Note: the PDK is modified. The flow below ran on IHP SG13G2 with a modified .lib file, in which the cells' delays, pin capacitances and power were randomly rescaled. The results are therefore not those of the original IHP SG13G2. The other PDK files (.lef, .gds, wire RC) are unchanged.

==> config.mk <==
export PLATFORM = ihp-sg13g2
export DESIGN_NAME = uart_rx_fifo
export DESIGN_NICKNAME = d
export VERILOG_FILES = /design/src/rtl/uart_rx_fifo_pkg.sv /design/src/rtl/uart_rx_fifo_sync_fifo.sv /design/src/rtl/uart_rx_fifo.sv
export SDC_FILE = /design/constraint.sdc
export NUM_CORES = 1
export LEC_CHECK = 0
export BUFFER_PORTS_ARGS = -buffer_cell sg13g2_buf_2
export CAP_MARGIN = 20
export CELL_PAD_IN_SITES_DETAIL_PLACEMENT = 1
export CELL_PAD_IN_SITES_GLOBAL_PLACEMENT = 1
export CORE_AREA = 25 25 160 130
export CTS_BUF_LIST = sg13g2_buf_8
export DETAILED_ROUTE_END_ITERATION = 10
export DIE_AREA = 0 0 185 155
export HOLD_SLACK_MARGIN = 0.03
export LIB_FILES = /design/modified/sg13g2_stdcell_typ_1p20V_25C.lib
export PLACE_DENSITY_LB_ADDON = 0.1
export SYNTH_ARGS = -nofsm -noshare
export SYNTH_HDL_FRONTEND = slang
export SYNTH_SLANG_ARGS = --single-unit
==> constraint.sdc <==
create_clock -name clk -period 1.1 [get_ports clk]
set_clock_uncertainty 0.1 [all_clocks]
set_input_delay 0.22 -clock clk [delete_from_list [all_inputs] [get_ports clk]]
set_output_delay 0.22 -clock clk [all_outputs]
set_load 0.03 [all_outputs]
==> src/rtl/uart_rx_fifo_pkg.sv <==
// Shared definitions for the UART receive path: FSM state encoding and bit-timing helpers.
package uart_rx_fifo_pkg;

   typedef enum logic [2:0] {
      IDLE  = 3'd0,
      START = 3'd1,
      DATA  = 3'd2,
      STOP  = 3'd3,
      BREAK = 3'd4
   } rx_state_t;

   function automatic int clks_per_bit(input int clk_freq, input int baud_rate);
      return clk_freq / baud_rate;
   endfunction

   function automatic int half_bit(input int clk_freq, input int baud_rate);
      return clks_per_bit(clk_freq, baud_rate) / 2;
   endfunction

endpackage

==> src/rtl/uart_rx_fifo_sync_fifo.sv <==
// First-word-fall-through synchronous FIFO with occupancy count; a push into a full
// FIFO is accepted only when a pop happens in the same cycle, otherwise it is dropped.
module sync_fifo #(
   parameter int DATA_W = 8,
   parameter int DEPTH  = 4
) (
   input  logic                     clk,
   input  logic                     resetn,
   input  logic                     wr_en,
   input  logic [DATA_W-1:0]        wr_data,
   input  logic                     rd_en,
   output logic [DATA_W-1:0]        rd_data,
   output logic                     valid,
   output logic                     wr_drop,
   output logic [$clog2(DEPTH):0]   count
);

   localparam int AW = $clog2(DEPTH);
   localparam logic [AW:0] FULL_CNT = (AW+1)'(DEPTH);

   logic [DATA_W-1:0] mem [DEPTH];
   logic [AW-1:0]     wr_ptr;
   logic [AW-1:0]     rd_ptr;
   logic              push;
   logic              pop;

   assign pop     = rd_en && (count != '0);
   assign push    = wr_en && ((count != FULL_CNT) || pop);
   assign wr_drop = wr_en && !push;
   assign valid   = (count != '0);
   // Head is forced to zero while empty so the output is defined out of reset.
   assign rd_data = valid ? mem[rd_ptr] : '0;

   always_ff @(posedge clk) begin
      if (push) mem[wr_ptr] <= wr_data;
   end

   always_ff @(posedge clk or negedge resetn) begin
      if (!resetn) begin
         wr_ptr <= '0;
         rd_ptr <= '0;
         count  <= '0;
      end else begin
         if (push) wr_ptr <= wr_ptr + 1'b1;
         if (pop)  rd_ptr <= rd_ptr + 1'b1;
         case ({push, pop})
            2'b10:   count <= count + 1'b1;
            2'b01:   count <= count - 1'b1;
            default: count <= count;
         endcase
      end
   end

endmodule

==> src/rtl/uart_rx_fifo.sv <==
// 8N1 UART receiver: 2-flop synchroniser, mid-bit sampling FSM, FWFT byte FIFO and
// sticky framing/overrun flags.
module uart_rx_fifo
   import uart_rx_fifo_pkg::*;
#(
   parameter int BAUD_RATE  = 115200,
   parameter int CLK_FREQ   = 100000000,
   parameter int FIFO_DEPTH = 4
) (
   input  logic                          clk,
   input  logic                          resetn,
   input  logic                          uart_rxd,
   output logic                          m_valid,
   input  logic                          m_ready,
   output logic [7:0]                    m_data,
   output logic [$clog2(FIFO_DEPTH):0]   fifo_count,
   output logic                          frame_err,
   output logic                          overrun,
   input  logic                          err_clr
);

   localparam int CPB  = clks_per_bit(CLK_FREQ, BAUD_RATE);
   localparam int HALF = half_bit(CLK_FREQ, BAUD_RATE);
   localparam int TW   = $clog2(CPB) + 1;
   localparam logic [TW-1:0] FULL_TICK = TW'(CPB - 1);
   localparam logic [TW-1:0] HALF_TICK = TW'(HALF - 1);

   logic          rxd_p0;
   logic          rxd_p1;
   rx_state_t     state;
   logic [TW-1:0] timer;
   logic [2:0]    bit_idx;
   logic [7:0]    shreg;
   logic          tick;
   logic          push_req;
   logic          ferr_evt;
   logic          drop_evt;

   // Stage p0/p1: metastability guard; the line idles high.
   always_ff @(posedge clk or negedge resetn) begin
      if (!resetn) begin
         rxd_p0 <= 1'b1;
         rxd_p1 <= 1'b1;
      end else begin
         rxd_p0 <= uart_rxd;
         rxd_p1 <= rxd_p0;
      end
   end

   assign tick     = (state == START) ? (timer == HALF_TICK) : (timer == FULL_TICK);
   assign push_req = (state == STOP) && tick && rxd_p1;
   assign ferr_evt = (state == STOP) && tick && !rxd_p1;

   always_ff @(posedge clk or negedge resetn) begin
      if (!resetn) begin
         state   <= IDLE;
         timer   <= '0;
         bit_idx <= '0;
      end else begin
         case (state)
            IDLE: begin
               timer <= '0;
               if (!rxd_p1) state <= START;
            end
            START: begin
               if (tick) begin
                  timer   <= '0;
                  bit_idx <= '0;
                  state   <= rxd_p1 ? IDLE : DATA;
               end else begin
                  timer <= timer + 1'b1;
               end
            end
            DATA: begin
               if (tick) begin
                  timer   <= '0;
                  bit_idx <= bit_idx + 1'b1;
                  if (bit_idx == 3'd7) state <= STOP;
               end else begin
                  timer <= timer + 1'b1;
               end
            end
            STOP: begin
               if (tick) begin
                  timer <= '0;
                  // Returning to IDLE mid-stop-bit leaves room to catch an immediate next start.
                  state <= rxd_p1 ? IDLE : BREAK;
               end else begin
                  timer <= timer + 1'b1;
               end
            end
            BREAK: begin
               timer <= '0;
               if (rxd_p1) state <= IDLE;
            end
            default: state <= IDLE;
         endcase
      end
   end

   always_ff @(posedge clk) begin
      if (state == DATA && tick) shreg <= {rxd_p1, shreg[7:1]};
   end

   sync_fifo #(
      .DATA_W (8),
      .DEPTH  (FIFO_DEPTH)
   ) u_fifo (
      .clk     (clk),
      .resetn  (resetn),
      .wr_en   (push_req),
      .wr_data (shreg),
      .rd_en   (m_ready),
      .rd_data (m_data),
      .valid   (m_valid),
      .wr_drop (drop_evt),
      .count   (fifo_count)
   );

   // A new error in the clearing cycle wins over err_clr.
   always_ff @(posedge clk or negedge resetn) begin
      if (!resetn) begin
         frame_err <= 1'b0;
         overrun   <= 1'b0;
      end else begin
         frame_err <= ferr_evt | (frame_err & ~err_clr);
         overrun   <= drop_evt | (overrun & ~err_clr);
      end
   end

endmodule

==> ihp-sg13g2_excerpts/config.mk <==
# From ihp-sg13g2/config.mk (excerpt)
# The design's config.mk overrides what is set with ?=.
export DONT_USE_CELLS += \
sg13g2_lgcp_1 \
sg13g2_sighold \
sg13g2_slgcp_1 \
sg13g2_dfrbp_2
export IO_PLACER_V ?= Metal2
export IO_PLACER_H ?= Metal3
export CORE_MARGIN ?= 17.5
export PLACE_DENSITY ?= 0.65
export MIN_ROUTING_LAYER    ?= Metal2
export MAX_ROUTING_LAYER    ?= Metal5
==> ihp-sg13g2_excerpts/tech.lef <==
# From ihp-sg13g2/lef/sg13g2_tech.lef (excerpt)
LAYER Metal1
  TYPE ROUTING ;
  DIRECTION HORIZONTAL ;
  PITCH 0.42 ;
  WIDTH 0.16 ;
END Metal1
LAYER Metal2
  TYPE ROUTING ;
  DIRECTION VERTICAL ;
  PITCH 0.48 ;
  WIDTH 0.20 ;
END Metal2
LAYER Metal3
  TYPE ROUTING ;
  DIRECTION HORIZONTAL ;
  PITCH 0.42 ;
  WIDTH 0.20 ;
END Metal3
LAYER Metal4
  TYPE ROUTING ;
  DIRECTION VERTICAL ;
  PITCH 0.48 ;
  WIDTH 0.20 ;
END Metal4
LAYER Metal5
  TYPE ROUTING ;
  DIRECTION HORIZONTAL ;
  PITCH 0.42 ;
  WIDTH 0.20 ;
END Metal5
# From ihp-sg13g2/lef/sg13g2_stdcell.lef (excerpt)
SITE CoreSite
  CLASS CORE ;
  SIZE 0.48 BY 3.78 ;
END CoreSite
==> ihp-sg13g2_excerpts/setRC.tcl <==
# From ihp-sg13g2/setRC.tcl (excerpt)
# kohm/um and pF/um, for estimates until the routed wires are extracted.
set_layer_rc -layer Metal2 -resistance 2.53519E-03 -capacitance 1.69121E-04
set_layer_rc -layer Metal3 -resistance 1.54329E-03 -capacitance 1.82832E-04
set_layer_rc -layer Metal4 -resistance 6.31424E-04 -capacitance 1.66454E-04
set_layer_rc -layer Metal5 -resistance 6.84051E-04 -capacitance 8.57431E-05
set_wire_rc -signal -resistance 2.07259E-03 -capacitance 1.73072E-04
set_wire_rc -clock -resistance 2.48603E-03 -capacitance 1.44812E-04
==> ihp-sg13g2_excerpts/modified/cells.lib <==
/* Modified .lib (not the original IHP SG13G2 values) */
/* Excerpt of the modified library that the flow read. Cells: for some kinds of gate, the type with
   the most total area after synthesis of the first run. Some cells of the worst setup path after
   synthesis of the first run are included. Delay tables are given for some arcs of that path, cut
   to the rows and columns near its slews and loads. Of an arc's conditions, only those that set its
   delay on the path are kept. The other tables are samples, cut to their first index points.
   Everything else is left out. */
/* /design/modified/sg13g2_stdcell_typ_1p20V_25C.lib (modified) */
library (sg13g2_stdcell_typ_1p20V_25C) {
  delay_model : table_lookup;
  capacitive_load_unit (1,pf);
  leakage_power_unit : "1pW";
  time_unit : "1ns";
  voltage_unit : "1V";
  input_threshold_pct_fall : 50;
  input_threshold_pct_rise : 50;
  nom_voltage : 1.2;
  output_threshold_pct_fall : 50;
  output_threshold_pct_rise : 50;
  slew_lower_threshold_pct_fall : 20;
  slew_lower_threshold_pct_rise : 20;
  slew_upper_threshold_pct_fall : 80;
  slew_upper_threshold_pct_rise : 80;
  power_lut_template (POWER_7x7ds1) {
    variable_1 : input_transition_time;
    variable_2 : total_output_net_capacitance;
  }
  lu_table_template (TIMING_DELAY_7x7ds1) {
    variable_1 : input_net_transition;
    variable_2 : total_output_net_capacitance;
  }
  power_lut_template (passive_POWER_7x1ds1) {
    variable_1 : input_transition_time;
  }
  cell (sg13g2_a21oi_1) {
    area : 9.072;
    cell_leakage_power : 77.8444;
    pin (Y) {
      direction : "output";
      function : "!((A1*A2)+B1)";
      timing () {
        related_pin : "A1";
        timing_sense : negative_unate;
        timing_type : combinational;
        cell_rise (TIMING_DELAY_7x7ds1) {
          index_1 ("0.0186, 0.0966, 0.174");
          index_2 ("0.001, 0.0234");
          values ( \
            "0.0445647, 0.169768", \
            "0.0690154, 0.200604", \
            "0.0823998, 0.226529" \
          );
        }
      }
    }
    pin (A1) {
      direction : "input";
      capacitance : 0.00244128;
    }
    pin (A2) {
      direction : "input";
      capacitance : 0.00247009;
    }
    pin (B1) {
      direction : "input";
      capacitance : 0.00233141;
    }
  }
  cell (sg13g2_and2_1) {
    area : 9.072;
    cell_leakage_power : 100.455;
    pin (X) {
      direction : "output";
      function : "(A*B)";
    }
    pin (A) {
      direction : "input";
      capacitance : 0.00274596;
    }
    pin (B) {
      direction : "input";
      capacitance : 0.00273901;
    }
  }
  cell (sg13g2_and4_1) {
    area : 14.5152;
    pin (X) {
      direction : "output";
      function : "(A*B*C*D)";
      timing () {
        related_pin : "C";
        timing_sense : positive_unate;
        timing_type : combinational;
        cell_rise (TIMING_DELAY_7x7ds1) {
          index_1 ("0.0186, 0.0966");
          index_2 ("0.001, 0.0234, 0.039");
          values ( \
            "0.143818, 0.232026, 0.279853", \
            "0.173824, 0.262338, 0.310504" \
          );
        }
      }
    }
    pin (A) {
      direction : "input";
      capacitance : 0.00255935;
    }
    pin (B) {
      direction : "input";
      capacitance : 0.00269545;
    }
    pin (C) {
      direction : "input";
      capacitance : 0.00269049;
    }
    pin (D) {
      direction : "input";
      capacitance : 0.00269908;
    }
  }
  cell (sg13g2_buf_8) {
    area : 23.5872;
    cell_leakage_power : 484.883;
    pin (X) {
      direction : "output";
      function : "A";
      timing () {
        related_pin : "A";
        timing_sense : positive_unate;
        timing_type : combinational;
        cell_rise (TIMING_DELAY_7x7ds1) {
          index_1 ("0.0186, 0.0966, 0.174");
          index_2 ("0.001, 0.1872");
          values ( \
            "0.0558704, 0.128711", \
            "0.0936785, 0.167695", \
            "0.118276, 0.194256" \
          );
        }
      }
    }
    pin (A) {
      direction : "input";
      capacitance : 0.00805183;
    }
  }
  cell (sg13g2_dfrbpq_1) {
    area : 48.9888;
    cell_leakage_power : 250.153;
    pin (Q) {
      direction : "output";
      function : "IQ";
      timing () {
        related_pin : "CLK";
        timing_sense : non_unate;
        timing_type : rising_edge;
        cell_rise (TIMING_DELAY_7x7ds1) {
          index_1 ("0.0186, 0.0966, 0.174");
          index_2 ("0.001, 0.0234, 0.039");
          values ( \
            "0.123486, 0.175029, 0.209249", \
            "0.153168, 0.205165, 0.239476", \
            "0.173446, 0.225348, 0.25965" \
          );
        }
      }
    }
    pin (CLK) {
      direction : "input";
      capacitance : 0.00249271;
      internal_power () {
        rise_power (passive_POWER_7x1ds1) {
          index_1 ("0.0186, 0.0966");
          values ( \
            "0.00640714, 0.00618309" \
          );
        }
      }
    }
    pin (D) {
      direction : "input";
      capacitance : 0.00127766;
    }
    pin (RESET_B) {
      direction : "input";
      capacitance : 0.00457799;
    }
    ff (IQ,IQN) {
      clear : "RESET_B'";
      clocked_on : "CLK";
      next_state : "D";
    }
  }
  cell (sg13g2_inv_1) {
    area : 5.4432;
    cell_leakage_power : 30.8716;
    pin (Y) {
      direction : "output";
      function : "!(A)";
      timing () {
        related_pin : "A";
        timing_sense : negative_unate;
        timing_type : combinational;
        cell_rise (TIMING_DELAY_7x7ds1) {
          index_1 ("0.0186, 0.0966, 0.174");
          index_2 ("0.001, 0.0234");
          values ( \
            "0.0131614, 0.054334", \
            "0.0254934, 0.0815226", \
            "0.031654, 0.103059" \
          );
        }
      }
    }
    pin (A) {
      direction : "input";
      capacitance : 0.00255203;
    }
  }
  cell (sg13g2_mux2_1) {
    area : 18.144;
    cell_leakage_power : 110.853;
    pin (X) {
      direction : "output";
      function : "(!S*A0)+(S*A1)";
      timing () {
        related_pin : "A0";
        timing_sense : positive_unate;
        timing_type : combinational;
        cell_rise (TIMING_DELAY_7x7ds1) {
          index_1 ("0.0186, 0.0966, 0.174");
          index_2 ("0.001, 0.0234, 0.039");
          values ( \
            "0.0590995, 0.111927, 0.145133", \
            "0.0856657, 0.138743, 0.172021", \
            "0.103744, 0.157489, 0.190874" \
          );
        }
      }
      internal_power () {
        related_pin : "S";
        rise_power (POWER_7x7ds1) {
          index_1 ("0.0186, 0.0966, 0.174");
          index_2 ("0.001, 0.0234, 0.039");
          values ( \
            "0.00553683, 0.005769, 0.00578577", \
            "0.00548111, 0.00570151, 0.00573713", \
            "0.00546208, 0.00563929, 0.00567686" \
          );
        }
      }
    }
    pin (A0) {
      direction : "input";
      capacitance : 0.00214102;
    }
    pin (A1) {
      direction : "input";
      capacitance : 0.00222115;
    }
    pin (S) {
      direction : "input";
      capacitance : 0.00388874;
    }
  }
  cell (sg13g2_nand2_1) {
    area : 7.2576;
    cell_leakage_power : 43.0602;
    pin (Y) {
      direction : "output";
      function : "!(A*B)";
      timing () {
        related_pin : "B";
        timing_sense : negative_unate;
        timing_type : combinational;
        cell_fall (TIMING_DELAY_7x7ds1) {
          index_1 ("0.0186, 0.0966");
          index_2 ("0.001, 0.0234, 0.039");
          values ( \
            "0.0206859, 0.0756233, 0.113197", \
            "0.0352197, 0.0973854, 0.135422" \
          );
        }
      }
    }
    pin (A) {
      direction : "input";
      capacitance : 0.00222217;
    }
    pin (B) {
      direction : "input";
      capacitance : 0.00229315;
    }
  }
  cell (sg13g2_nor2b_1) {
    area : 9.072;
    cell_leakage_power : 66.4316;
    pin (Y) {
      direction : "output";
      function : "!(A+!B_N)";
      timing () {
        related_pin : "B_N";
        timing_sense : positive_unate;
        timing_type : combinational;
        cell_rise (TIMING_DELAY_7x7ds1) {
          index_1 ("0.0186, 0.0966");
          index_2 ("0.001, 0.0234");
          values ( \
            "0.0474478, 0.134111", \
            "0.0695831, 0.15641" \
          );
        }
      }
    }
    pin (A) {
      direction : "input";
      capacitance : 0.00298195;
    }
    pin (B_N) {
      direction : "input";
      capacitance : 0.00231125;
    }
  }
  cell (sg13g2_o21ai_1) {
    area : 9.072;
    cell_leakage_power : 92.4472;
    pin (Y) {
      direction : "output";
      function : "!((A1+A2)*B1)";
      timing () {
        related_pin : "A1";
        timing_sense : negative_unate;
        timing_type : combinational;
        cell_rise (TIMING_DELAY_7x7ds1) {
          index_1 ("0.0186, 0.0966");
          index_2 ("0.001, 0.0234, 0.039");
          values ( \
            "0.0668415, 0.223627, 0.330984", \
            "0.0953483, 0.256032, 0.363672" \
          );
        }
      }
      internal_power () {
        related_pin : "B1";
        rise_power (POWER_7x7ds1) {
          index_1 ("0.0186, 0.0966");
          index_2 ("0.001, 0.0234");
          values ( \
            "0.00153626, 0.00200214", \
            "0.00139714, 0.00178803" \
          );
        }
      }
    }
    pin (A1) {
      direction : "input";
      capacitance : 0.00333783;
    }
    pin (A2) {
      direction : "input";
      capacitance : 0.00330719;
    }
    pin (B1) {
      direction : "input";
      capacitance : 0.00317753;
    }
  }
  cell (sg13g2_or2_1) {
    area : 9.072;
    cell_leakage_power : 59.7454;
    pin (X) {
      direction : "output";
      function : "(A+B)";
      timing () {
        related_pin : "A";
        timing_sense : positive_unate;
        timing_type : combinational;
        cell_rise (TIMING_DELAY_7x7ds1) {
          index_1 ("0.0186, 0.0966");
          index_2 ("0.001, 0.0234, 0.039");
          values ( \
            "0.0518574, 0.112554, 0.152512", \
            "0.086048, 0.147226, 0.187233" \
          );
        }
      }
    }
    pin (A) {
      direction : "input";
      capacitance : 0.00187625;
    }
    pin (B) {
      direction : "input";
      capacitance : 0.00174581;
    }
  }
  cell (sg13g2_tiehi) {
    area : 7.2576;
    cell_leakage_power : 19.7425;
    pin (L_HI) {
      direction : "output";
      function : "1";
    }
  }
  cell (sg13g2_xnor2_1) {
    area : 14.5152;
    cell_leakage_power : 144.128;
    pin (Y) {
      direction : "output";
      function : "!(A^B)";
      timing () {
        related_pin : "B";
        timing_sense : positive_unate;
        timing_type : combinational;
        when : "A";
        cell_fall (TIMING_DELAY_7x7ds1) {
          index_1 ("0.0186, 0.0966, 0.174");
          index_2 ("0.001, 0.0234");
          values ( \
            "0.0661847, 0.150135", \
            "0.0956414, 0.181811", \
            "0.114768, 0.202003" \
          );
        }
      }
    }
    pin (A) {
      direction : "input";
      capacitance : 0.00427256;
    }
    pin (B) {
      direction : "input";
      capacitance : 0.00386712;
    }
  }
}
The following results are with the modified .lib, not the original.
# [Use of the excerpt's cells after synthesis of the first run]
[synth_cells_by_type] lib_cell="dfrbpq_1" n=68 area_um2=3331.2
[synth_cells_by_type] lib_cell="mux2_1" n=43 area_um2=780.2
[synth_cells_by_type] lib_cell="o21ai_1" n=17 area_um2=154.2
[synth_cells_by_type] lib_cell="nor2b_1" n=14 area_um2=127.0
[synth_cells_by_type] lib_cell="nand2_1" n=14 area_um2=101.6
[synth_cells_by_type] lib_cell="xnor2_1" n=7 area_um2=101.6
[synth_cells_by_type] lib_cell="a21oi_1" n=9 area_um2=81.6
[synth_cells_by_type] lib_cell="buf_8" n=3 area_um2=70.8
[synth_cells_by_type] lib_cell="inv_1" n=13 area_um2=70.8
[synth_cells_by_type] lib_cell="and2_1" n=5 area_um2=45.4
[synth_cells_by_type] lib_cell="or2_1" n=2 area_um2=18.1
[synth_cells_by_type] lib_cell="and4_1" n=1 area_um2=14.5
[synth_cells_by_type] lib_cell="tiehi" n=1 area_um2=7.3
[synth_cells_by_type] lib_cell="types not in the excerpt (22)" n=82 area_um2=1097.6
[synth_cells_by_type] lib_cell="all cells" n=279 area_um2=6002.0

# [Worst setup path after synthesis of the first run, arc by arc]
# OpenSTA, ideal clock, no wires.
[synth_path_start] path_type="register -> register" launch_clock_arrival_ns=0.0000
[synth_path_arcs] lib_cell="dfrbpq_1" pins="CLK -> Q" edge_in_out="rise -> rise" input_slew_ns=0.0000 fanout=7 output_load_pF=0.0157 arc_delay_ns=0.1503 t_out_ns=0.1503
[synth_path_arcs] lib_cell="nor2b_1" pins="B_N -> Y" edge_in_out="rise -> rise" input_slew_ns=0.0582 fanout=1 output_load_pF=0.0028 arc_delay_ns=0.0655 t_out_ns=0.2158
[synth_path_arcs] lib_cell="and4_2" pins="D -> X" edge_in_out="rise -> rise" input_slew_ns=0.0318 fanout=5 output_load_pF=0.0126 arc_delay_ns=0.2096 t_out_ns=0.4254
[synth_path_arcs] lib_cell="and4_1" pins="C -> X" edge_in_out="rise -> rise" input_slew_ns=0.0644 fanout=1 output_load_pF=0.0082 arc_delay_ns=0.1898 t_out_ns=0.6152
[synth_path_arcs] lib_cell="buf_8" pins="A -> X" edge_in_out="rise -> rise" input_slew_ns=0.0641 fanout=10 output_load_pF=0.0360 arc_delay_ns=0.0917 t_out_ns=0.7069
[synth_path_arcs] lib_cell="nand2_1" pins="B -> Y" edge_in_out="rise -> fall" input_slew_ns=0.0332 fanout=1 output_load_pF=0.0038 arc_delay_ns=0.0306 t_out_ns=0.7375
[synth_path_arcs] lib_cell="xnor2_1" pins="B -> Y" edge_in_out="fall -> fall" input_slew_ns=0.0224 fanout=1 output_load_pF=0.0027 arc_delay_ns=0.0739 t_out_ns=0.8114
[synth_path_arcs] lib_cell="and2_1" pins="B -> X" edge_in_out="fall -> fall" input_slew_ns=0.0352 fanout=1 output_load_pF=0.0013 arc_delay_ns=0.0740 t_out_ns=0.8854
[synth_capture] t_arrival_ns=0.8854 required_ns=0.9076 path_slack_ns=0.0222

The following results are with the modified .lib, not the original.
==> results.txt, run 1 <==
----------------------------------------------------
[Status]
  Run status ... complete, but fails checks
  Violated checks ... fanout limit, setup timing

[Min path]
  Worst hold path type ... register to register
  Origin of the worst min-delay path ... rxd_p0

[Power and ir drop]
  Comb pwr share ... 0.121
  VDD IR max ... 5.90 mV
  Internal ... 2.88 mW
  Switching power ... 1.04 mW
  Sequential Power Share ... 0.520
  Leakage power ... 158 nW
  Switching part of the total power ... 0.266
  Power density over the cells ... 514 mW/mm^2
  Clk network pwr share ... 0.359

[Route]
  Number of routed nets with antenna violations ... 0
  Starting DRT DRC Count ... 136
  Vias per cell ... 5.70
  DR DRC count ... 0
  Drt total wl ... 10800 microns
  Average wire per standard cell ... 26.0 microns
  Vias ... 2365
  First-pass iteration count of the detailed router ... 4

[GRT]
  First-pass GRT wire length ... 17000 microns
  Number of global-route vias before repair ... 2597
  Number of antenna violations at the first check in global routing ... 0
  Gr usage total ... 0.0540
  Pin count of the biggest net entering global routing ... 17
  Aggregate global routing overflow ... 0

[Clock tree]
  Clock sinks ... 68
  Depth of the CTS H-tree ... 4
  Clock latency on the worst-skew pair ... 0.22 ns
  Cell at the root of the clock tree ... buf_8
  Num CTS Buffers ... 17
  TritonCTS clock tree ... done
  Max clock buf depth ... 2
  Clock Pin Slew Worst Setup and Hold Paths ... 0.03 ns

[Floorplanning]
  TAP cells ... 0
  DIE WIDTH ... 185 microns
  Starting density of the core ... 0.438
  Die Outline Area ... 0.0287 sq mm
  Placeable core area ... 0.0137 sq mm
  Count of pins on the block boundary ... 19
  Die span in y ... 155 microns
  Core Rows ... 27

[Worst setup path]
  Cells along the critical path ... nor2b_2 -> and4_2 -> mux2_2 -> a221oi_1 -> buf_2 -> buf_1 -> nand4_1 -> o21ai_1
  Largest driver fanout on the critical path ... 6
  Delay of the slowest cell on the worst path ... 0.18 ns
  Data arrival time of the worst path ... 1.16 ns
  Worst setup path start ... timer[1]
  Worst Path Buf+Inv ... 2
  Worst EP required ... 1.12 ns
  Internal reg-to-reg setup slack ... -0.04 ns
  CP endpoint kind ... register
  Library cell contributing the largest single delay on the critical path ... a221oi_1
  Critical path launch point type ... register
  Family of cells with the greatest summed delay on the critical path ... buffers and inverters
  Origin of the critical flop-to-flop path ... timer[1]
  Critical Setup Path Class ... register to register

[Place]
  Post-detailed-placement half-perimeter wirelength ... 7700 microns
  Number of placed instances with taps included ... 371
  Number of I/O port buffers ... 18
  Routability Congestion ... 0.486

[Logic synthesis]
  Post-Synthesis Mean Instance Area ... 21.5 sq um
  Post-synthesis instance area ... 0.00600 sq mm
  Leading cell types by total area after synthesis ... dfrbpq_1 56%, mux2_1 13%, mux4_1 5.1%, o21ai_1 2.6%, nor2b_1 2.1%
  Area share of the largest cell type after synthesis ... 0.555
  Cell count after synthesis ... 279
  Sequential element share of the synthesized area ... 0.555
  Cell taking the most area after synthesis ... dfrbpq_1
  Yosys warns ... 1
  Number of register bits inferred by synthesis ... 68
  Post-synthesis cell type count ... 35

[STA]
  Setup-failing EPs final ... 23
  Fin worst setup slack ... -0.0408 ns
  Slew of the pin with the lowest slew margin ... 0.217 ns
  Rel. slew slack ... 0.913
  Endpoints failing hold ... 0
  Fin. max-slew vios ... 0
  Pins over their fanout limit ... 1
  Time the worst path needs with I/O delays and setup ... 1.14 ns
  Max Clk Rate ... 0.877 GHz
  Setup repair after global routing missed its margin ... true
  Final clock period utilization by the worst path ... 1.04

[Final layout]
  Number of nets in the final layout ... 410
  Final Instance Count excl. Fillers ... 415
  Number of fillers in the final layout ... 841
  Final antenna diode count ... 0
  Layout overhead on the synthesized area ... 27.2%
  Final core utilization ... 0.556
  Fraction of final layout cells with drive strength greater than 1 ... 0.207

[Job]
  Max-cap violation count ... 0

----------------------------------------------------
per-layer routing:
layer	routed length, microns	GRT usage	vias up
Metal1	-	-	1285
Metal3	5190	0.0951	25
Metal2	5440	0.123	1050
Metal4	107	0	5
Metal5	44	0	-
power by group through the flow:
stage,Combinational [mW],Clock [mW],Sequential (mW)
after detailed placement,0.416,0,2.06
after CTS,0.435,1.45,2.04
final,0.474,1.41,2.04
after floorplan,0.283,0,2.05
after global placement,0.410,0,2.06
after global routing,0.540,1.56,2.05
state kept, by name, summed over array words and instances (netlist names):
signal and cells:
shreg 8, rxd_p1 1, u_fifo.mem 32, u_fifo.count 3, bit_idx 3, u_fifo.wr_ptr 2
state 3, u_fifo.rd_ptr 2, timer 11, frame_err 1, rxd_p0 1, overrun 1
cells by family after synthesis:
logic type | Yosys count | share of synthesized area
simple gates | 95 | 0.152
xor+xnor | 8 | 0.0193
compound gates | 33 | 0.0547
buf+inv | 22 | 0.0336
flops | 68 | 0.555
mux | 52 | 0.184
other cells | 1 | 0.00121
cell usage in the layout, fill, tap and decap left out, drive strengths merged:
cell type,netlist,final
buf,9,93
dfrbpq,68,68
mux2,44,44
tiehi,1,40
inv,13,25
o21ai,17,17
nor2b,16,16
nand2,15,15
nor2,12,12
a21oi,11,11
nor3,10,10
nand2b,9,9
mux4,8,8
nand4,7,7
xnor2,7,7
nand3b,6,6
nand3,5,5
and2,5,5
nor4,3,3
and4,3,3
or2,2,2
and3,2,2
a221oi,2,2
a22oi,2,2
a21o,1,1
xor2,1,1
dlygate4sd3,0,1
stage by stage:
step | setup slack (ns) | cell area [sq um] | setup TNS [ns] | hold WS, ns | total power, mW
CTS | -0.0403 | 7510 | -0.612 | 0.0447 | 3.92
global placement | -0.0538 | 6740 | -0.492 | 0.0454 | 2.47
global route | -0.107 | 7630 | -3.14 | 0.0421 | 4.15
detailed placement | -0.0595 | 6740 | -0.754 | 0.0447 | 2.47
floorplan | 0.0222 | 6290 | 0 | 0.0438 | 2.33
finish | -0.0408 | 7630 | -0.352 | 0.0513 | 3.92
final timing paths:
check	endpoint	cells past startpoint
setup / recovery	timer[2]	8
hold / removal	rxd_p1	0
setup reg to reg	timer[2]	8
hold reg to reg	rxd_p1	0
max in group asynchronous	frame_err	2
min in group asynchronous	timer[8]	1
synth_stat cells (all sizes together):
library cell and number:
dfrbpq 68, mux2 44, o21ai 17, nor2b 16, nand2 15, inv 13
nor2 12, a21oi 11, nor3 10, buf 9, nand2b 9, mux4 8
nand4 7, xnor2 7, nand3b 6, and2 5, nand3 5, and4 3
nor4 3, a221oi 2, a22oi 2, and3 2, or2 2, a21o 1
tiehi 1, xor2 1
worst reg2reg max path: stages (launching register included):
cell      delay, ns
dfrbpq_1       0.14
nor2b_2        0.05
and4_2         0.12
mux2_2         0.11
a221oi_1       0.18
buf_2          0.16
buf_1          0.08
nand4_1        0.06
o21ai_1        0.04
timing repair:
item                                   4_1_cts  5_1_grt
setup buffers                                7        9
hold buffers                                 1        0
pin swaps                                    8       16
endpoints found under the hold margin        1        0
resized for setup                           41       14
setup endpoints to repair                   43       67
area by class of cell:
| type | instances | area [sq um] | share of cell area |
|---|---|---|---|
| clock buffers | 17 | 401 | 0.0525 |
| repair buffers | 77 | 918 | 0.120 |
| inverters | 13 | 72.6 | 0.00951 |
| tie cells | 40 | 290 | 0.0380 |
| multi-input cells | 188 | 2550 | 0.334 |
| clock inverters | 12 | 65.3 | 0.00856 |
| flip-flops and latches | 68 | 3340 | 0.437 |
No activity file was read; power rests on OpenSTA's default activity.
==> run 2: changes to the inputs <==
--- a/config.mk
+++ b/config.mk
@@ -5,14 +5,15 @@
 export SDC_FILE = /design/constraint.sdc
 export NUM_CORES = 1
 export LEC_CHECK = 0
+export ABC_AREA = 1
 export BUFFER_PORTS_ARGS = -buffer_cell sg13g2_buf_2
 export CAP_MARGIN = 20
 export CELL_PAD_IN_SITES_DETAIL_PLACEMENT = 1
 export CELL_PAD_IN_SITES_GLOBAL_PLACEMENT = 1
-export CORE_AREA = 25 25 160 130
+export CORE_AREA = 25 25 164 133
 export CTS_BUF_LIST = sg13g2_buf_8
 export DETAILED_ROUTE_END_ITERATION = 10
-export DIE_AREA = 0 0 185 155
+export DIE_AREA = 0 0 189 158
 export HOLD_SLACK_MARGIN = 0.03
 export LIB_FILES = /design/modified/sg13g2_stdcell_typ_1p20V_25C.lib
 export PLACE_DENSITY_LB_ADDON = 0.1
The following results are with the modified .lib, not the original.
==> run 2 against run 1 <==
Effect of this change: the flow still finishes with violations (fanout limit, setup timing); routed wire length increased by 10%; synthesized area is 4.2% higher; total power grew 40%; highest routed layer is now Metal4.
==> results.txt, run 2 <==
----------------------------------------------------
[STA]
  Rel. slew slack ... 0.920 (was 0.913)
  Time the worst path needs with I/O delays and setup ... 1.14 ns (about the same)
  Max Clk Rate ... 0.881 GHz (was 0.877 GHz)
  Final clock period utilization by the worst path ... 1.03 (was 1.04)
  Fin. max-slew vios ... 0 (unchanged)
  Slew of the pin with the lowest slew margin ... 0.201 ns (was 0.217 ns)
  Setup-failing EPs final ... 8 (was 23)
  Setup repair after global routing missed its margin ... true (unchanged)
  Pins over their fanout limit ... 1 (unchanged)
  Endpoints failing hold ... 0 (unchanged)
  Fin worst setup slack ... -0.0351 ns (was -0.0408 ns)
  Final-layout setup total negative slack ... -0.176 ns (was -0.352 ns)

[Final layout]
  Number of nets in the final layout ... 524 (was 410)
  Fraction of final layout cells with drive strength greater than 1 ... 0.176 (was 0.207)
  Layout overhead on the synthesized area ... 21.4% (was 27.2%)
  Final Instance Count excl. Fillers ... 529 (was 415)
  Register containing the most flip-flops in the final layout ... u_fifo.mem (unchanged)
  Area of combinational cells with multiple inputs ... 0.00254 sq mm (was 0.00255 sq mm)
  Flip-flop count of the largest register after layout ... 32 (unchanged)
  Final antenna diode count ... 0 (unchanged)
  Most common cell after layout, fill and taps aside ... nand2_1 (was dfrbpq_1)
  Cell area after layout ... 0.00759 sq mm (was 0.00763 sq mm)
  Sequential cell area ... 0.00333 sq mm (was 0.00334 sq mm)
  Commonest cells after routing, fill and taps aside ... 138 x nand2_1, 66 x dfrbpq_1, 49 x inv_1, 40 x tiehi, 29 x buf_8 (was 65 x dfrbpq_1, 43 x mux2_1, 40 x tiehi, 39 x buf_1, 34 x buf_8)
  Largest regs ... u_fifo.mem (32), timer (11), shreg (8) (unchanged)
  Number of fillers in the final layout ... 1032 (was 841)

[GRT]
  Number of antenna violations at the first check in global routing ... 0 (unchanged)
  Number of global-route vias before repair ... 3072 (was 2597)
  Gr usage total ... 0.0577 (was 0.0540)
  Pin count of the biggest net entering global routing ... 17 (unchanged)
  First-pass GRT wire length ... 19500 microns (was 17000 microns)
  Aggregate global routing overflow ... 0 (unchanged)

[Job]
  Max-cap violation count ... 0 (unchanged)

[Route]
  DR DRC count ... 0 (unchanged)
  First-pass iteration count of the detailed router ... 4 (unchanged)
  Number of routed nets with antenna violations ... 0 (unchanged)
  Drt total wl ... 11900 microns (was 10800 microns)
  Vias per cell ... 5.29 (was 5.70)
  Vias ... 2796 (was 2365)
  Total Metal3 wirelength after detailed routing ... 5520 microns (was 5190 microns)
  Average wire per standard cell ... 22.5 microns (was 26.0 microns)
  Routed Metal4 length ... 64 microns (was 107 microns)
  Metal2 wire length ... 6300 microns (was 5440 microns)
  Starting DRT DRC Count ... 116 (was 136)

[Logic synthesis]
  Post-synthesis cell type count ... 24 (was 35)
  Post-synthesis instance area ... 0.00625 sq mm (was 0.00600 sq mm)
  Sequential element share of the synthesized area ... 0.533 (was 0.555)
  Number of register bits inferred by synthesis ... 68 (unchanged)
  Post-Synthesis Mean Instance Area ... 14.8 sq um (was 21.5 sq um)
  Area share of the largest cell type after synthesis ... 0.533 (was 0.555)
  Most common library cells after synthesis ... 138 x nand2_1, 68 x dfrbpq_1, 46 x inv_1 (was 68 x dfrbpq_1, 43 x mux2_1, 17 x o21ai_1)
  Most frequently used cell type in the post-synthesis netlist ... nand2_1 (was dfrbpq_1)
  Cell count after synthesis ... 424 (was 279)
  Yosys warns ... 1 (unchanged)
  Leading cell types by total area after synthesis ... dfrbpq_1 53%, nand2_1 16%, o21ai_1 4.1%, inv_1 4.0%, nand2_2 3.8% (was dfrbpq_1 56%, mux2_1 13%, mux4_1 5.1%, o21ai_1 2.6%, nor2b_1 2.1%)
  Ys flop type ... dfrbpq_1 (unchanged)
  Cell taking the most area after synthesis ... dfrbpq_1 (unchanged)

[Power and ir drop]
  Sequential Power Share ... 0.409 (was 0.520)
  Leakage power ... 170 nW (was 158 nW)
  Switching part of the total power ... 0.358 (was 0.266)
  Power density over the cells ... 721 mW/mm^2 (was 514 mW/mm^2)
  Internal ... 3.51 mW (was 2.88 mW)
  Power consumption ... 5.47 mW (was 3.92 mW)
  Comb pwr share ... 0.335 (was 0.121)
  Switching power ... 1.96 mW (was 1.04 mW)
  VDD IR max ... 26.6 mV (was 5.90 mV)
  Clk network pwr share ... 0.256 (was 0.359)

[Worst setup path]
  Critical path launch point type ... register (unchanged)
  Critical Setup Path Class ... register to output port (was register to register)
  Cells along the critical path ... inv_4 -> buf_16 -> nand2b_1 -> nand3_1 -> o21ai_1 -> nand2_1 -> inv_2 -> buf_8 (was nor2b_2 -> and4_2 -> mux2_2 -> a221oi_1 -> buf_2 -> buf_1 -> nand4_1 -> o21ai_1)
  Worst Path Buf+Inv ... 4 (was 2)
  Family of cells with the greatest summed delay on the critical path ... flip-flops (was buffers and inverters)
  Data arrival time of the worst path ... 0.82 ns (was 1.16 ns)
  CP endpoint kind ... output port (was register)
  Worst setup path start ... u_fifo.rd_ptr[0] (was timer[1])
  Worst EP required ... 0.78 ns (was 1.12 ns)
  Largest driver fanout on the critical path ... 8 (was 6)
  Delay of the slowest cell on the worst path ... 0.19 ns (was 0.18 ns)
  Origin of the critical flop-to-flop path ... state[0] (was timer[1])
  Library cell contributing the largest single delay on the critical path ... dfrbpq_2 (was a221oi_1)

[Floorplanning]
  TAP cells ... 0 (unchanged)
  Die span in y ... 158 microns (was 155 microns)
  DIE WIDTH ... 189 microns (was 185 microns)
  Count of pins on the block boundary ... 19 (unchanged)
  Die Outline Area ... 0.0299 sq mm (was 0.0287 sq mm)
  Placeable core area ... 0.0146 sq mm (was 0.0137 sq mm)
  Core Rows ... 28 (was 27)
  Starting density of the core ... 0.427 (was 0.438)

[Clock tree]
  Clock latency on the worst-skew pair ... 0.22 ns (about the same)
  Clock Pin Slew Worst Setup and Hold Paths ... 0.03 ns (about the same)
  Clock sinks ... 68 (unchanged)
  Cell at the root of the clock tree ... buf_8 (unchanged)
  TritonCTS clock tree ... done (unchanged)
  Depth of the CTS H-tree ... 4 (unchanged)
  Num CTS Buffers ... 17 (unchanged)
  Max clock buf depth ... 2 (unchanged)

[Status]
  Run status ... complete, but fails checks (unchanged)
  Violated checks ... fanout limit, setup timing (unchanged)

[Place]
  Placement-stage worst setup slack ... 0.0770 ns (was -0.0595 ns)
  Post-detailed-placement half-perimeter wirelength ... 9080 microns (was 7700 microns)
  Number of placed instances with taps included ... 494 (was 371)
  Area after DPL ... 0.00685 sq mm (was 0.00674 sq mm)
  Number of I/O port buffers ... 18 (unchanged)
  Routability Congestion ... 0.462 (was 0.486)

[Min path]
  Origin of the worst min-delay path ... rxd_p0 (unchanged)
  Worst hold path type ... register to register (unchanged)

----------------------------------------------------
-- run 2: worst paths after layout --
kind / end / slack, ns / depth (start not counted)
max in group asynchronous: u_fifo.count[2] / 0.53 / 2
worst min register to register: rxd_p1 / 0.05 / 0
worst min-delay path: rxd_p1 / 0.05 / 0
worst max-delay path: m_data[5] / -0.04 / 8
worst max register to register: u_fifo.mem[0][3] / 0.09 / 12
min in group asynchronous: bit_idx[1] / 0.10 / 1
-- run 2: per-stage QoR --
step                utilization  hold slack, ns
finish                    0.519          0.0519
detailed placement        0.468          0.0467
global route              0.519          0.0539
global placement          0.468          0.0451
CTS                       0.515          0.0488
floorplan                     -          0.0438
-- run 2: layout make-up --
class                      instances  area share
sequential                        68       0.439
clock buffer                      17      0.0528
clock inverter                    12     0.00860
tie                               40      0.0382
timing repair buffer              44      0.0815
multi-input combinational        295       0.335
inverter                          53      0.0447
-- run 2: power groups by stage --
stage	Sequential [mW]	Clock (mW)	Combinational [mW]
finish	2.24	1.40	1.83
global route	2.26	1.56	2.07
CTS	2.23	1.44	1.83
detailed placement	2.24	0	1.52
global placement	2.23	0	1.48
floorplan	2.22	0	0.985
-- run 2: logic make-up (layout without fill, tap and decap cells) --
family,count (synthesis),in the layout,synth area share
simple gates,249,249,0.330
flops,68,68,0.533
buf+inv,60,126,0.0601
compound gates,39,39,0.0586
xor+xnor,4,4,0.00928
mux,3,3,0.00870
other cells,1,40,0.00116
-- run 2: per-layer routing --
| layer | vias up | track usage | part of all wire |
|---|---|---|---|
| Metal5 | - | 0 | 0 |
| Metal3 | 16 | 0.0948 | 0.46 |
| Metal4 | 0 | 0 | 0.0054 |
| Metal1 | 1543 | - | - |
| Metal2 | 1237 | 0.142 | 0.53 |
-- run 2: repair_timing --
item,4_1_cts,5_1_grt
setup endpoints to repair,9,38
gates resized for setup,36,3
hold buffers,1,0
hold endpoints to repair,1,0
setup buffers,1,4
pin swaps,9,10
-- run 2: worst register-to-register path: stages, from the launching register on --
cell      delay [ns]
dfrbpq_1        0.18
inv_4           0.02
nor3_2          0.08
inv_1           0.03
nand2_2         0.02
nand4_1         0.09
nor2b_2         0.05
nand2_2         0.07
nor3_2          0.07
buf_4           0.13
inv_4           0.03
nand2_1         0.02
nand2_1         0.02
